**src/rtl/softmax_frame_scheduler.sv**
```systemverilog
// softmax_frame_scheduler: shares one softmax pipeline between two requesters.
// A round-robin grant picks a requester. Its frame of number_of_data elements
// is streamed into the pipeline, and exactly number_of_data results are
// collected and returned tagged with the owner id. A watchdog limits the time
// spent waiting for results.
module softmax_frame_scheduler #(
  parameter int data_size      = 32,
  parameter int number_of_data = 10,
  parameter int timeout_cycles = 1024
) (
  input  logic                 clock_i,
  input  logic                 reset_i,
  input  logic                 req0_valid_i,
  input  logic [data_size-1:0] req0_data_i,
  output logic                 req0_ready_o,
  input  logic                 req1_valid_i,
  input  logic [data_size-1:0] req1_data_i,
  output logic                 req1_ready_o,
  output logic                 sm_start_o,
  output logic [data_size-1:0] sm_data_o,
  input  logic [data_size-1:0] sm_result_i,
  input  logic                 sm_result_valid_i,
  output logic [data_size-1:0] res_data_o,
  output logic                 res_valid_o,
  output logic                 res_id_o,
  output logic                 busy_o,
  output logic                 frame_done_o,
  output logic                 err_o
);

  localparam int cnt_w = $clog2(number_of_data + 1);
  localparam int wd_w  = $clog2(timeout_cycles + 1);
  localparam logic [cnt_w-1:0] last_beat = cnt_w'(number_of_data - 1);
  localparam logic [cnt_w-1:0] frame_len = cnt_w'(number_of_data);
  localparam logic [wd_w-1:0]  wd_last   = wd_w'(timeout_cycles - 1);

  typedef enum logic [1:0] {IDLE, START, FEED, DRAIN} state_t;

  state_t               state;
  state_t               state_next;
  logic                 grant;
  logic                 last_grant;
  logic [cnt_w-1:0]     feed_cnt;
  logic [cnt_w-1:0]     res_cnt;
  logic [wd_w-1:0]      wd_cnt;

  logic                 feeding;
  logic                 launch;
  logic                 pick_id;
  logic                 granted_valid;
  logic [data_size-1:0] granted_data;
  logic                 res_take;
  logic                 res_all;
  logic                 wd_expire;

  // A tie goes to the requester that was not served last.
  assign feeding       = (state == START) || (state == FEED);
  assign launch        = (state == IDLE) && (req0_valid_i || req1_valid_i);
  assign pick_id       = (req0_valid_i && req1_valid_i) ? ~last_grant : req1_valid_i;
  assign granted_valid = grant ? req1_valid_i : req0_valid_i;
  assign granted_data  = grant ? req1_data_i : req0_data_i;

  // Results count in every active state. The final result may arrive in the
  // same DRAIN cycle that checks for completion, so it is included here.
  assign res_take  = (state != IDLE) && sm_result_valid_i && (res_cnt != frame_len);
  assign res_all   = (res_cnt == frame_len) || (res_take && (res_cnt == last_beat));
  assign wd_expire = (wd_cnt == wd_last);

  assign req0_ready_o = feeding && !grant;
  assign req1_ready_o = feeding && grant;
  assign busy_o       = (state != IDLE);

  // State register
  always_ff @(posedge clock_i) begin
    if (reset_i) state <= IDLE;
    else         state <= state_next;
  end

  // Next-state decode. A final result in the watchdog's last cycle counts as completion.
  always_comb begin
    state_next = state;
    case (state)
      IDLE:    if (launch) state_next = START;
      START:   state_next = FEED;
      FEED:    if (feed_cnt == last_beat) state_next = DRAIN;
      DRAIN:   if (res_all || wd_expire) state_next = IDLE;
      default: state_next = IDLE;
    endcase
  end

  // Grant, counters and registered pipeline/result/status outputs
  always_ff @(posedge clock_i) begin
    if (reset_i) begin
      grant        <= 1'b0;
      last_grant   <= 1'b1;
      feed_cnt     <= '0;
      res_cnt      <= '0;
      wd_cnt       <= '0;
      sm_start_o   <= 1'b0;
      sm_data_o    <= '0;
      res_data_o   <= '0;
      res_valid_o  <= 1'b0;
      res_id_o     <= 1'b0;
      frame_done_o <= 1'b0;
      err_o        <= 1'b0;
    end else begin
      sm_start_o   <= launch;
      sm_data_o    <= (feeding && granted_valid) ? granted_data : '0;
      err_o        <= (feeding && !granted_valid) ||
                      ((state == DRAIN) && !res_all && wd_expire);
      frame_done_o <= (state == DRAIN) && res_all;
      res_valid_o  <= res_take;
      if (res_take) begin
        res_data_o <= sm_result_i;
        res_cnt    <= res_cnt + 1'b1;
      end
      if (launch) begin
        grant    <= pick_id;
        res_id_o <= pick_id;
        feed_cnt <= '0;
        res_cnt  <= '0;
        wd_cnt   <= '0;
      end
      if (state == START) feed_cnt <= cnt_w'(1);
      if (state == FEED)  feed_cnt <= feed_cnt + 1'b1;
      if (state == DRAIN) begin
        if (res_all || wd_expire) last_grant <= grant;
        else                      wd_cnt     <= wd_cnt + 1'b1;
      end
    end
  end

endmodule
```
**config.mk**
```make
export PLATFORM = ihp-sg13g2
export DESIGN_NAME = softmax_frame_scheduler
export DESIGN_NICKNAME = d
export VERILOG_FILES = /design/src/rtl/softmax_frame_scheduler.sv
export SDC_FILE = /design/constraint.sdc
export NUM_CORES = 1
export LEC_CHECK = 0
export BUFFER_PORTS_ARGS = -buffer_cell sg13g2_buf_4
export CAP_MARGIN = 10
export CORE_ASPECT_RATIO = 1.2
export CORE_MARGIN = 20
export CORE_UTILIZATION = 30
export CTS_CLUSTER_DIAMETER = 150
export DETAILED_ROUTE_END_ITERATION = 7
export PLACE_DENSITY = 0.59
export RECOVER_POWER = 100
export SYNTH_ARGS = -nofsm -noshare
export SYNTH_HDL_FRONTEND = slang
export SYNTH_SLANG_ARGS = --single-unit
```
**constraint.sdc**
```tcl
create_clock -name clock_i -period 4.2 [get_ports clock_i]
set_clock_uncertainty 0.2 [all_clocks]
set_input_delay 0.21 -clock clock_i [delete_from_list [all_inputs] [get_ports clock_i]]
set_output_delay 0.21 -clock clock_i [all_outputs]
set_load 0.005 [all_outputs]
```
; Yosys cells after proc, flatten, opt, wreduce, memory -nomap -nowiden
; Index checks and enable logic that the tools add are counted.
[classes]
n_addsub = 3
n_eq_ne = 11
n_mux = 13
bitwise = 2
n_reduce_logical = 27
[op_table]
columns = operator, count
row1 = $mux 11, 3
row2 = $mux 32, 1
row3 = $eq 4x4->1 const B, 3
row4 = $logic_and 1x1->1, 12
row5 = $mux 4, 3
row6 = $add 11x1->11 const B, 1
row7 = $eq 11x10->1 const B, 1
row8 = $add 4x1->4 const B, 2
row9 = $pmux 2 s4, 1
row10 = $mux 2, 3
row11 = $logic_or 1x1->1, 5
row12 = $eq 2x2->1 const B, 2
row13 = $ne 2x2->1 const B, 2
row14 = $ne 4x4->1 const B, 1
row15 = $reduce_or 2->1, 2
row16 = $logic_not 1->1, 3
row17 = $reduce_and 3->1, 1
row18 = $reduce_bool 3->1, 1
row19 = $eq 2x1->1 const B, 1
row20 = $logic_not 2->1, 1
row21 = $mux 1, 2
row22 = $ne 2x1->1 const B, 1
row23 = $not 1->1, 2
row24 = $reduce_and 2->1, 1
row25 = $reduce_bool 2->1, 1
[word_totals]
reg_bits = 91
inputBits = 101
out_inout_bits = 72
elab_cells = 68

; Longest topological paths before layout
; Gate-level depths: netlist (run 1).
[logic_depth]
ltp_word = 9
mapped_depth = 8
depth_no_buf = 5

; Worst setup path before layout (run 1)
; No wires, ideal clock.
[synth_timing]
kind = register to register
start = register wd_cnt[0]
end = register wd_cnt[9]
setup_time_ps = 118
arrival_ps = 1053
required_ps = 3882
path_slack_ps = 2829
stages_incl_launch_ff = 6
path_buffers = 0
period_less_slack_ps = 1371
path_cell_list = dfrbpq_1 -> nand4_1 -> or2_1 -> nor4_2 -> nand3_1 -> mux2_1
[synth_between]
elab_chain_cells = 4
word_cells_on_any_way = 5
cone_classes = 1 x add/sub / 1 x eq/ne / 2 x mux / 1 x reduce/logical
[synth_lines]
columns = item, line_no
row1 = start: declaration, 45  ; logic [wd_w-1:0] wd_cnt;
row2 = start signal: assignment, 128  ; else wd_cnt <= wd_cnt + 1'b1;
row3 = "parallel branches: the longest is 2 deep, another holds $add 11x1->11", --
row4 = $mux 11 *, 127  ; if (res_all || wd_expire) last_grant <= grant;
row5 = $mux 11 *, 126  ; if (state == DRAIN) begin
; Every way passes the cells marked *.
; A chain may end at the register's enable or synchronous reset.

; Worst setup path after layout (run 1)
[layout_timing]
start = register grant
end = register sm_data_o[13]
[layout_between]
elab_chain_cells = 4
word_cells_on_any_way = 5
cone_classes = 2 x mux / 1 x bitwise / 2 x reduce/logical
[layout_lines]
columns = item, line_no
row1 = start: declaration, 41  ; logic grant;
row2 = start signal: assignment, 118  ; grant <= pick_id;
row3 = $mux 1, 60  ; assign granted_valid = grant ? req1_valid_i : req0_valid_i;
row4 = $logic_and 1x1->1, 108  ; sm_data_o <= (feeding && granted_valid) ? granted_data : '0;
row5 = $not 1->1 (no line), --
row6 = $reduce_or 2->1 (no line), --
row7 = end signal: assignment, 108
row8 = end: declaration, 20  ; output logic [data_size-1:0] sm_data_o,
; Parallel ways exist; a longest one is shown, timed or not.

==> results of run 1 <==
[flip-flops by register name (all words and copies together), names as in the netlist, 2 cells and up]
name	cells
res_data_o	32
sm_data_o	32
wd_cnt	11
feed_cnt	4
res_cnt	4
state	2
[cell usage in the layout (no fill, tap or decap), types with 5 or more instances in the layout]
cell	n
a21o_1	6
a21oi_1	80
buf_1	45
buf_16	16
buf_4	98
dfrbpq_1	91
dlygate4sd2_1	63
dlygate4sd3_1	99
inv_1	14
nand2_1	75
nand3_1	12
nand4_1	6
nor2_1	53
nor2b_1	41
nor4_1	5
o21ai_1	8
tiehi	91
[metrics by stage]
stage | area, sq um | cells | power (mW) | util | hold slack, ns
5_1_grt | 13010 | 836 | 2.431 | 0.5293 | 0.05370
2_1_floorplan | 8187 | 537 | 1.328 | - | 0.06602
3_3_place_gp | 10710 | 715 | 1.450 | 0.4357 | 0.08340
3_5_place_dp | 10710 | 715 | 1.453 | 0.4357 | 0.09247
6_report | 13010 | 836 | 2.351 | 0.5293 | 0.03210
4_1_cts | 13100 | 836 | 2.380 | 0.5330 | 0.02199
[what timing repair did]
item | 4_1_cts | 5_1_grt
hold buffers | 99 | 0
gates resized for setup | 0 | 0
hold endpoints to repair | 66 | 0
[per-layer routing]
| layer | vias up | routed length, um |
|---|---|---|
| Metal4 | 0 | 354 |
| Metal5 | - | 0 |
| Metal1 | 2232 | - |
| Metal3 | 66 | 8437 |
| Metal2 | 1820 | 11510 |
[cell usage after synthesis, types with 3 or more instances]
library cell	count
nor4_1	4
nand2b_1	4
buf_1	25
a21o_1	6
o21ai_1	8
nor2_1	53
nor3_1	4
mux2_1	4
xnor2_1	4
a21oi_1	80
nand2_1	75
dfrbpq_1	91
or2_1	4
nor2b_1	41
or3_1	3
nand3_1	12
nand4_1	6
inv_1	9
[final cells by class]
type / instances / area (sq um)
multi-input cells: 318 / 2785
fillers: 1308 / 11570
flip-flops and latches: 91 / 4458
tie cells: 91 / 660.4
inverters: 9 / 48.99
repair buffers: 305 / 4280
clock buffers: 17 / 749.3
clock inverters: 5 / 27.22
[worst reg2reg max path: stages (launching register included)]
cell and delay, ns:
dfrbpq_1 0.23, buf_1 0.16, buf_1 0.16, buf_1 0.18, buf_1 0.19, buf_1 0.22
nor2b_1 0.08, a21oi_1 0.11, dlygate4sd3_1 0.41, nor2_1 0.03
[cell families (layout without fill, tap and decap cells)]
family / after synthesis / after routing / share of synthesized area
AND/OR/NAND/NOR: 213 / 213 / 0.2329
AO/OA/AOI/OAI: 96 / 96 / 0.1190
flip-flops: 91 / 91 / 0.5918
buffers and inverters: 37 / 336 / 0.03613
XOR/XNOR: 5 / 5 / 0.009634
multiplexers: 4 / 4 / 0.009634
other: 1 / 91 / 0.0009634
[power groups by stage]
stage / logic (mW) / registers [mW] / clock network [mW]
final: 0.275 / 1.23 / 0.843
after global routing: 0.300 / 1.24 / 0.896
after CTS: 0.280 / 1.24 / 0.863
after detailed placement: 0.206 / 1.25 / 0
after global placement: 0.204 / 1.25 / 0
after floorplan: 0.0851 / 1.24 / 0
[worst max-delay path by stage]
stage,start,end,slack (ns)
2_1_floorplan,wd_cnt[0]$_SDFF_PP0_,wd_cnt[9]$_SDFF_PP0_,2.83
3_3_place_gp,state[0]$_SDFFE_PP0P_,wd_cnt[7]$_SDFF_PP0_,2.50
3_5_place_dp,state[0]$_SDFFE_PP0P_,wd_cnt[7]$_SDFF_PP0_,2.48
4_1_cts,grant$_SDFFE_PP0P_,sm_data_o[12]$_SDFF_PP0_,2.24
5_1_grt,grant$_SDFFE_PP0P_,sm_data_o[13]$_SDFF_PP0_,1.98
6_report,grant$_SDFFE_PP0P_,sm_data_o[13]$_SDFF_PP0_,2.11
==> results.md, run 1 <==
| Group | Result | Value |
| --- | --- | --- |
| outcome | Result of the run | finished with violations |
| outcome | Violations in the final reports | fanout limit |
| grt | Most used routing layer | Metal2 |
| yosys | Portion of synthesized cell area occupied by the leading cell type | 0.5918 |
| min path | Hold EP | res_cnt[0]$_SDFFE_PP0P_ |
| grt | Metal4 GRT Util | 0.0002289 |
| grt | Maximum number of pins on one net before global-route repair | 17 |
| final layout | Synth-to-Final Area Change | 72.69% |
| job | Max-cap violation count | 0 |
| setup path | Slowest-stage cell, CP | dlygate4sd3_1 |
| setup path | CP arrival | 2.07 ns |
| sta | Tcrit/Tclk final | 0.4980 |
| grt | Global-route congestion overflow total | 0 |
| sta | Crit path time final | 2.092 ns |
| yosys | Sequential-to-total area share from yosys stat | 0.5918 |
| floorplanning | Boundary pin count | 173 |
| sta | Worst-Margin Slew | 0.4150 ns |
| setup path | Worst path top cell family by delay | buffers and inverters |
| drt | Average routed wire per standard cell | 24.28 um |
| cts | Maximum number of buffers from clock root to sink | 2 |
| grt | Overall fraction of global-route tracks in use | 0.06873 |
| yosys | Ranking of synthesized cells by area | dfrbpq_1 59%, a21oi_1 9.6%, nand2_1 7.2% |
| drt | Final WL | 20300 um |
| floorplanning | Die Height | 213.6 um |
| setup path | CP Cell Sequence | buf_1 > buf_1 > buf_1 > buf_1 > buf_1 > nor2b_1 > a21oi_1 > dlygate4sd3_1 > nor2_1 |
| cts | Clock Root Buffer | buf_8 |
| sta | Endpoints failing hold | 0 |
| cts | Clock H-tree levels | 4 |
| min path | Hold WC Path Type | in -> reg |
| power | Largest vdd supply drop | 3.140 mV |
| setup path | Startpoint type of the worst setup path | register |
| floorplanning | Area of the die | 39440 sq um |
| setup path | Crit Path Category | reg -> reg |
| grt | Antenna violations before repair | 0 |
| power | Part of the power in combinational logic | 0.117 |
| grt | First-pass GRT wire length | 30200 um |
| setup path | Largest fanout on the critical path | 8 |
| yosys | Leading register cell type out of synthesis | dfrbpq_1 |
| yosys | Cell type contributing the most total cell area after synthesis | dfrbpq_1 |
| yosys | Distinct cell type count of the synthesized netlist | 28 |
| setup path | Crit Reg-Reg Startpoint | grant$_SDFFE_PP0P_ |
| sta | Worst max-slew margin expressed relative to the limit | 0.8345 |
| sta | Final setup TNS | 0 ns |
| setup path | Dominant cell type by count on the critical path | buf_1 |
| final layout | Diodes inserted | 0 |
| power | Total leakage power | 832.1 nW |
| floorplanning | Die span in x | 184.7 um |
| yosys | Mapped cell area | 7533 sq um |
| grt | GR Util Metal2 | 0.1868 |
| power | Switching pwr | 388.3 uW |
| sta | Max-fanout violation count | 1 |
| cts | Number of setup buffers added after CTS | 0 |
| min path | Hold path start | sm_result_valid_i |
| setup path | Worst Path Buf+Inv | 6 |
| setup path | Critical path depth in cells | 9 |
| setup path | Worst endpoint required time | 4.18 ns |
| place | HPWL after detailed placement | 15000 um |
| drt | Number of nets with antenna violations after detailed routing | 0 |
| power | Internal Power | 1.961 mW |
| grt | Global Route Metal3 Usage | 0.09817 |
| final layout | Share of post-route cells with drive strength above 1 | 0.1411 |
| floorplanning | Floorplan row count | 45 |
| yosys | Post-Synthesis Mean Instance Area | 16.85 sq um |
| sta | Number of failing setup endpoints in the final timing report | 0 |
| power | Power density over the cells | 180.7 nW/um^2 |
| place | Pre-CTS setup slack | 2.478 ns |
| cts | TritonCTS clock tree | built |
| cts | Clock insertion delay at the later pin of the skew report | 0.29 ns |
| yosys | Yosys Warn Count | 1 |
| final layout | Post-layout nets | 934 |
| drt | Via Count | 4118 |
| min path | Number of instances on the worst hold path | 4 |
| floorplanning | Tapcell Cnt | 0 |
| power | Clock power frac | 0.358 |
| drt | Drt via density | 4.926 |
| drt | Detailed-router iteration count before antenna repair | 4 |
| sta | RSZ-0062 raised after global routing | no |
| yosys | Cell count after synthesis | 447 |
| drt | DRC errors left | 0 |
| cts | Clock slew at reported path FFs | 0.03 ns |
| place | Port-buffer cells | 172 |
| sta | Setup ws final | 2.108 ns |
| place | Final weighted congestion in routability-driven placement | 0.5462 |
| yosys | Number of storage elements in the synthesis netlist | 91 |
| floorplanning | Core region area | 24580 sq um |
| power | Reg power frac | 0.525 |
| sta | Fmax | 478.1 MHz |
| drt | Initial DRC Count | 193 |
| cts | CTS Sinks | 91 |
| grt | Vias in the first global route | 4133 |
| setup path | Worst r2r path cells | 9 |
| floorplanning | Initial core utilization | 0.3065 |
| cts | Number of buffers created by CTS | 17 |
| setup path | Critical Path Sink Type | register |
| setup path | Highest cell delay on the worst timing path | 0.41 ns |
| setup path | Worst-case register-to-register setup slack | 2.11 ns |
| sta | Number of pins with negative max-slew slack in the final report | 0 |
| power | Fraction of power spent switching nets | 0.1652 |
| setup path | RR Endpoint | sm_data_o[13]$_SDFF_PP0_ |
Note: power is estimated with default switching activity, not from simulation.
==> run 2, diff against run 1 <==
Settings changed: PLACE_DENSITY 0.59 to 0.61.
Clock period 4.2 ns to 1.8 ns, I/O delays scaled along.
==> results.md, run 2 (same netlist as run 1, synthesis figures left out) <==
| Group | Result | Value | vs previous |
| --- | --- | --- | --- |
| power | Switching pwr | 899.1 uW | +130% |
| place | Instance area after placement | 10750 sq um | +0.41% |
| outcome | Violations in the final reports | fanout limit |  |
| sta | Crit path time final | 1.672 ns | -0.4192 ns |
| grt | Vias in the first global route | 4277 | +3.5% |
| final layout | Synth-to-Final Area Change | 73.27% |  |
| floorplanning | Boundary pin count | 173 | unchanged |
| drt | Initial DRC Count | 177 | -8.3% |
| final layout | FF+latch area | 4460 sq um | about the same |
| final layout | Most frequent cells in the layout | 101 x dlygate4sd3_1, 98 x buf_4, 91 x tiehi, 90 x dfrbpq_1, 80 x a21oi_1 |  |
| final layout | Most common library cell in the layout ignoring fill and taps | dlygate4sd3_1 |  |
| cts | Number of buffers created by CTS | 17 | unchanged |
| sta | Max-fanout violation count | 1 | unchanged |
| final layout | Final instance area | 13050 sq um | +0.34% |
| final layout | Diodes inserted | 0 | unchanged |
| drt | Average routed wire per standard cell | 24.19 um | -0.35% |
| grt | Antenna violations before repair | 0 | unchanged |
| place | Port-buffer cells | 172 | unchanged |
| grt | Overall fraction of global-route tracks in use | 0.06838 | -0.0003506 |
| cts | Clock H-tree levels | 4 | unchanged |
| final layout | Share of post-route cells with drive strength above 1 | 0.1445 | +0.003401 |
| power | Total leakage power | 826.9 nW | -0.62% |
| drt | Detailed-router iteration count before antenna repair | 4 | unchanged |
| sta | Worst-Margin Slew | 0.3616 ns | -0.05334 ns |
| power | Internal Power | 4.579 mW | +130% |
| setup path | CP Cell Sequence | buf_2 > buf_1 > buf_1 > buf_1 > a21oi_1 > dlygate4sd3_1 > nor2_1 |  |
| power | Fraction of power spent switching nets | 0.1641 | -0.001116 |
| drt | Metal3 Wirelength | 9223 um | +9.3% |
| power | Reg power frac | 0.526 | about the same |
| final layout | Multi-input gate area | 2807 sq um | +0.78% |
| drt | Drt via density | 4.909 | -0.35% |
| setup path | Largest fanout on the critical path | 8 | unchanged |
| setup path | CP arrival | 1.65 ns | -0.42 ns |
| sta | Number of failing setup endpoints in the final timing report | 0 | unchanged |
| cts | Clock Root Buffer | buf_8 |  |
| place | Number of cells after detailed placement | 721 | +0.84% |
| cts | CTS Sinks | 91 | unchanged |
| sta | Fmax | 597.9 MHz | +25% |
| floorplanning | Die Height | 213.6 um | unchanged |
| power | Part of the power in combinational logic | 0.118 | about the same |
| floorplanning | Core region area | 24580 sq um | unchanged |
| drt | DRC errors left | 0 | unchanged |
| sta | Endpoints failing hold | 0 | unchanged |
| cts | TritonCTS clock tree | built |  |
| cts | Maximum number of buffers from clock root to sink | 2 | unchanged |
| setup path | Worst r2r path cells | 7 | -2 |
| drt | Routed length on Metal2 | 10830 um | -5.9% |
| final layout | Biggest registers after layout | res_data_o x32, sm_data_o x32, wd_cnt x11 |  |
| setup path | Worst Path Buf+Inv | 5 | -1 |
| drt | Top sig layer | Metal4 |  |
| drt | Number of nets with antenna violations after detailed routing | 0 | unchanged |
| setup path | Slowest-stage cell, CP | dlygate4sd3_1 |  |
| floorplanning | Die span in x | 184.7 um | unchanged |
| place | HPWL after detailed placement | 15240 um | +1.6% |
| sta | RSZ-0062 raised after global routing | no |  |
| final layout | Post-layout nets | 942 | +0.86% |
| setup path | Dominant cell type by count on the critical path | buf_1 |  |
| power | Clock power frac | 0.357 | about the same |
| cts | Clock insertion delay at the later pin of the skew report | 0.30 ns | about the same |
| min path | Hold WC Path Type | reg -> reg |  |
| place | Final weighted congestion in routability-driven placement | 0.5449 | -0.24% |
| job | Max-cap violation count | 0 | unchanged |
| floorplanning | Initial core utilization | 0.3065 | unchanged |
| setup path | Worst endpoint required time | 1.78 ns | -2.40 ns |
| drt | Metal4 WL post-DR | 366 um | +3.4% |
| min path | Number of instances on the worst hold path | 2 | -2 |
| sta | Final setup TNS | 0 ns | unchanged |
| sta | Worst max-slew margin expressed relative to the limit | 0.8558 | +0.02127 |
| power | Largest vdd supply drop | 7.679 mV | +140% |
| setup path | Critical path depth in cells | 7 | -2 |
| sta | Number of pins with negative max-slew slack in the final report | 0 | unchanged |
| final layout | Fillcell total | 1338 | +2.3% |
| sta | Tcrit/Tclk final | 0.9292 | +0.4311 |
| drt | Final WL | 20420 um | +0.60% |
| floorplanning | Area of the die | 39440 sq um | unchanged |
| grt | Global-route congestion overflow total | 0 | unchanged |
| setup path | Critical Path Sink Type | register |  |
| drt | Via Count | 4143 | +0.61% |
| final layout | Fin cells | 844 | +0.96% |
| setup path | Startpoint type of the worst setup path | register |  |
| power | Power density over the cells | 419.8 nW/um^2 | +130% |
| power | Post-layout power | 5.479 mW | +130% |
| setup path | Worst path top cell family by delay | buffers and inverters |  |
| floorplanning | Floorplan row count | 45 | unchanged |
| setup path | Highest cell delay on the worst timing path | 0.40 ns | about the same |
| setup path | Crit Path Category | reg -> reg |  |
| grt | First-pass GRT wire length | 30120 um | -0.29% |
| floorplanning | Tapcell Cnt | 0 | unchanged |
| cts | Clock slew at reported path FFs | 0.03 ns | about the same |
| grt | Maximum number of pins on one net before global-route repair | 17 | unchanged |
| outcome | Result of the run | finished with violations |  |
## run 2: changes by cell type in the layout (fill, tap and decap cells not counted)
cell | previous run | this run
dfrbpq_1 | 91 | 90
dlygate4sd3_1 | 99 | 101
nor4_2 | 0 | 2
nor4_1 | 5 | 3
buf_2 | 0 | 1
dfrbpq_2 | 0 | 1
buf_1 | 45 | 58
dlygate4sd2_1 | 63 | 55
## run 2: per-layer routing
layer,global-route usage,up-vias
Metal4,0.0006868,0
Metal1,-,2251
Metal5,0,-
Metal2,0.1742,1831
Metal3,0.1063,61
## run 2: power by group through the flow
stage	Combinational, mW	Sequential (mW)	Clock [mW]
final	0.644	2.88	1.95
after global routing	0.700	2.89	2.08
after CTS	0.661	2.89	2.00
after detailed placement	0.485	2.91	0
after global placement	0.481	2.91	0
after floorplan	0.198	2.90	0
## run 2: layout make-up
type,instances,area share
Timing Repair Buffer,313,0.3294
Sequential cell,91,0.3417
Inverter,9,0.003753
Multi-Input combinational cell,318,0.2150
Clock buffer,17,0.05741
Tie cell,91,0.05060
Clock inverter,5,0.002085
## run 2: stage by stage
step | utilization | hold WS, ns | setup WS [ns]
floorplan | - | -0.004243 | 0.4291
global placement | 0.4374 | 0.04455 | 0.2445
detailed placement | 0.4374 | 0.04822 | 0.1531
CTS | 0.5361 | 0.1055 | 0.06197
global route | 0.5311 | 0.1083 | 0.04643
finish | 0.5311 | 0.09537 | 0.1275
## run 2: repair_timing
action	CTS	global route
hold endpoints to repair	84	0
hold buffers	101	0
gates resized for setup	0	3
setup buffers	0	0
endpoints found under the setup margin	0	6
## run 2: final timing paths
| path | startpoint | end | slack [ns] |
|---|---|---|---|
| hold / removal | res_data_o[20]$_SDFFE_PP0P_ | res_data_o[20]$_SDFFE_PP0P_ | 0.1 |
| setup reg to reg | grant$_SDFFE_PP0P_ | sm_data_o[30]$_SDFF_PP0_ | 0.13 |
| hold reg to reg | res_data_o[20]$_SDFFE_PP0P_ | res_data_o[20]$_SDFFE_PP0P_ | 0.1 |
| setup / recovery | grant$_SDFFE_PP0P_ | sm_data_o[30]$_SDFF_PP0_ | 0.13 |
## run 2: worst reg2reg max path: cells and delay by family (launching register included)
family,cells,stage delay (ns)
buf+inv,5,0.96
flops,1,0.24
simple gates,1,0.05
compound gates,1,0.10
==> run 3, diff against run 2 <==
Settings changed: CORE_UTILIZATION 30 to 45, PLACE_DENSITY 0.61 to 0.84.
==> results.md, run 3 (same netlist as run 1, synthesis figures left out) <==
| Group | Result | Value | vs previous |
| --- | --- | --- | --- |
| setup path | CP Cell Sequence | buf_1 > inv_1 > nand2_1 > nand2_1 > nand3b_1 > buf_1 > buf_1 > nor2_1 |  |
| grt | Vias in the first global route | 4930 | +15% |
| floorplanning | Tapcell Cnt | 0 | unchanged |
| min path | Hold WC Path Type | in -> reg |  |
| setup path | Critical Path Sink Type | register |  |
| drt | Initial DRC Count | 488 | +180% |
| cts | CTS Sinks | 91 | unchanged |
| drt | DRC errors left | 0 | unchanged |
| final layout | Final instance area | 12820 sq um | -1.8% |
| drt | Routed length on Metal2 | 13750 um | +27% |
| sta | Fmax | 574.7 MHz | -3.9% |
| setup path | Largest fanout on the critical path | 8 | unchanged |
| outcome | Violations in the final reports | fanout limit |  |
| drt | Detailed-router iteration count before antenna repair | 5 | +1 |
| cts | Clock insertion delay at the later pin of the skew report | 0.34 ns | +0.04 ns |
| setup path | Dominant cell type by count on the critical path | buf_1 |  |
| place | Instance area after placement | 10760 sq um | about the same |
| grt | Maximum number of pins on one net before global-route repair | 17 | unchanged |
| floorplanning | Initial core utilization | 0.4707 | +0.1642 |
| sta | Max-fanout violation count | 1 | unchanged |
| place | HPWL after detailed placement | 14960 um | -1.9% |
| final layout | Synth-to-Final Area Change | 70.18% |  |
| grt | Global-route congestion overflow total | 0 | unchanged |
| sta | Crit path time final | 1.740 ns | +0.06747 ns |
| place | Port-buffer cells | 172 | unchanged |
| setup path | Worst Path Buf+Inv | 4 | -1 |
| outcome | Result of the run | finished with violations |  |
| sta | Endpoints failing hold | 0 | unchanged |
| sta | Tcrit/Tclk final | 0.9666 | +0.03748 |
| setup path | CP arrival | 1.74 ns | +0.09 ns |
| setup path | Crit Path Category | reg -> reg |  |
| grt | Overall fraction of global-route tracks in use | 0.1290 | +0.06063 |
| power | Post-layout power | 4.863 mW | -11% |
| sta | Setup ws final | 0.06005 ns | -0.06747 ns |
| job | Max-cap violation count | 0 | unchanged |
| sta | Number of failing setup endpoints in the final timing report | 0 | unchanged |
| cts | TritonCTS clock tree | built |  |
| setup path | Worst path top cell family by delay | buffers and inverters |  |
| setup path | Slowest-stage cell, CP | dfrbpq_1 |  |
| place | Pre-CTS setup slack | 0.2383 ns | +0.08513 ns |
| grt | First-pass GRT wire length | 39660 um | +32% |
| floorplanning | Floorplan row count | 36 | -20% |
| sta | Worst max-slew margin expressed relative to the limit | 0.8712 | +0.01539 |
| floorplanning | Die span in x | 158.1 um | -14% |
| cts | Number of setup buffers added after CTS | 0 | unchanged |
| floorplanning | Core region area | 16000 sq um | -35% |
| drt | Metal4 WL post-DR | 4503 um | +1100% |
| floorplanning | Die Height | 181.7 um | -15% |
| cts | Clock Root Buffer | buf_4 |  |
| final layout | Most common library cell in the layout ignoring fill and taps | dlygate4sd3_1 |  |
| power | Largest vdd supply drop | 5.296 mV | -31% |
| setup path | Startpoint type of the worst setup path | register |  |
| power | Power density over the cells | 379.3 nW/um^2 | -9.6% |
| power | Total leakage power | 328.6 nW | -60% |
| setup path | Worst endpoint required time | 1.80 ns | +0.02 ns |
| cts | Clock slew at reported path FFs | 0.04 ns | about the same |
| sta | Number of pins with negative max-slew slack in the final report | 0 | unchanged |
| final layout | Share of post-route cells with drive strength above 1 | 0.1555 | +0.01093 |
| setup path | Highest cell delay on the worst timing path | 0.22 ns | -0.18 ns |
| cts | Maximum number of buffers from clock root to sink | 2 | unchanged |
| final layout | Post-layout nets | 947 | +0.53% |
| final layout | Diodes inserted | 0 | unchanged |
| floorplanning | Area of the die | 28740 sq um | -27% |
| place | Final weighted congestion in routability-driven placement | 0.5225 | -4.1% |
| drt | Average routed wire per standard cell | 33.69 um | +39% |
| cts | Number of buffers created by CTS | 17 | unchanged |
| drt | Final WL | 28610 um | +40% |
| grt | Antenna violations before repair | 0 | unchanged |
| cts | Clock H-tree levels | 4 | unchanged |
| drt | Via Count | 5110 | +23% |
| floorplanning | Boundary pin count | 173 | unchanged |
| sta | Worst-Margin Slew | 0.3230 ns | -0.03859 ns |
| drt | Metal3 Wirelength | 10320 um | +12% |
| drt | Drt via density | 6.019 | +23% |
| drt | Number of nets with antenna violations after detailed routing | 0 | unchanged |
| final layout | Biggest registers after layout | res_data_o x32, sm_data_o x32, wd_cnt x11 |  |
| final layout | Most frequent cells in the layout | 106 x dlygate4sd3_1, 104 x buf_4, 91 x tiehi, 90 x dfrbpq_1, 80 x a21oi_1 |  |
run 3: changes by cell type in the layout (fill, tap and decap cells not counted), sizes merged:
cell         change
dlygate4sd3      +5
buf              -1
dlygate4sd2      +1
run 3: metal layers:
| metal | GRT usage | vias to the layer above | part of all wire |
|---|---|---|---|
| Metal1 | - | 2268 | - |
| Metal2 | 0.3382 | 2390 | 0.48 |
| Metal3 | 0.1620 | 447 | 0.36 |
| Metal4 | 0.03630 | 5 | 0.16 |
| Metal5 | 0 | - | 0.0011 |
run 3: what timing repair did:
action                     in CTS  in global routing
hold buffers                  106                  0
setup endpoints to repair       0                 13
resized for setup               0                  5
hold endpoints to repair       84                  0
run 3: per-stage QoR:
stage | utilization | hold slack [ns] | instances | setup TNS (ns)
CTS | 0.8065 | 0.07287 | 849 | 0
detailed placement | 0.6721 | 0.06011 | 721 | 0
global route | 0.8011 | 0.06699 | 849 | -0.1030
global placement | 0.6721 | 0.06007 | 721 | 0
floorplan | - | -0.004243 | 537 | 0
finish | 0.8011 | 0.09159 | 849 | 0
run 3: worst paths after layout:
| check | from | to | slack (ns) | depth (start not counted) |
|---|---|---|---|---|
| setup / recovery | state[0]$_SDFFE_PP0P_ | sm_data_o[4]$_SDFF_PP0_ | 0.06 | 8 |
| hold / removal | sm_result_i[30] | res_data_o[30]$_SDFFE_PP0P_ | 0.09 | 4 |
| setup reg to reg | state[0]$_SDFFE_PP0P_ | sm_data_o[4]$_SDFF_PP0_ | 0.06 | 8 |
| hold reg to reg | res_data_o[30]$_SDFFE_PP0P_ | res_data_o[30]$_SDFFE_PP0P_ | 0.10 | 2 |
run 3: final cells by class:
cell class	count	area, sq um
multi-input combinational	318	2796
clock inverter	5	27.22
sequential	91	4460
inverter	9	48.99
tie	91	660.4
clock buffer	17	391.9
timing repair buffer	318	4436
fill	525	3182
run 3: power by group:
| group | switching, mW | total, mW | internal, mW |
|---|---|---|---|
| combinational | 0.314 | 0.716 | 0.403 |
| clock | 0.584 | 1.26 | 0.680 |
| sequential | 0.0386 | 2.88 | 2.84 |
run 3: worst min-delay path: cells and delay by family:
kind / cells / cell delay, ns
simple gates: 1 / 0.03
compound gates: 1 / 0.04
buf+inv: 2 / 0.43
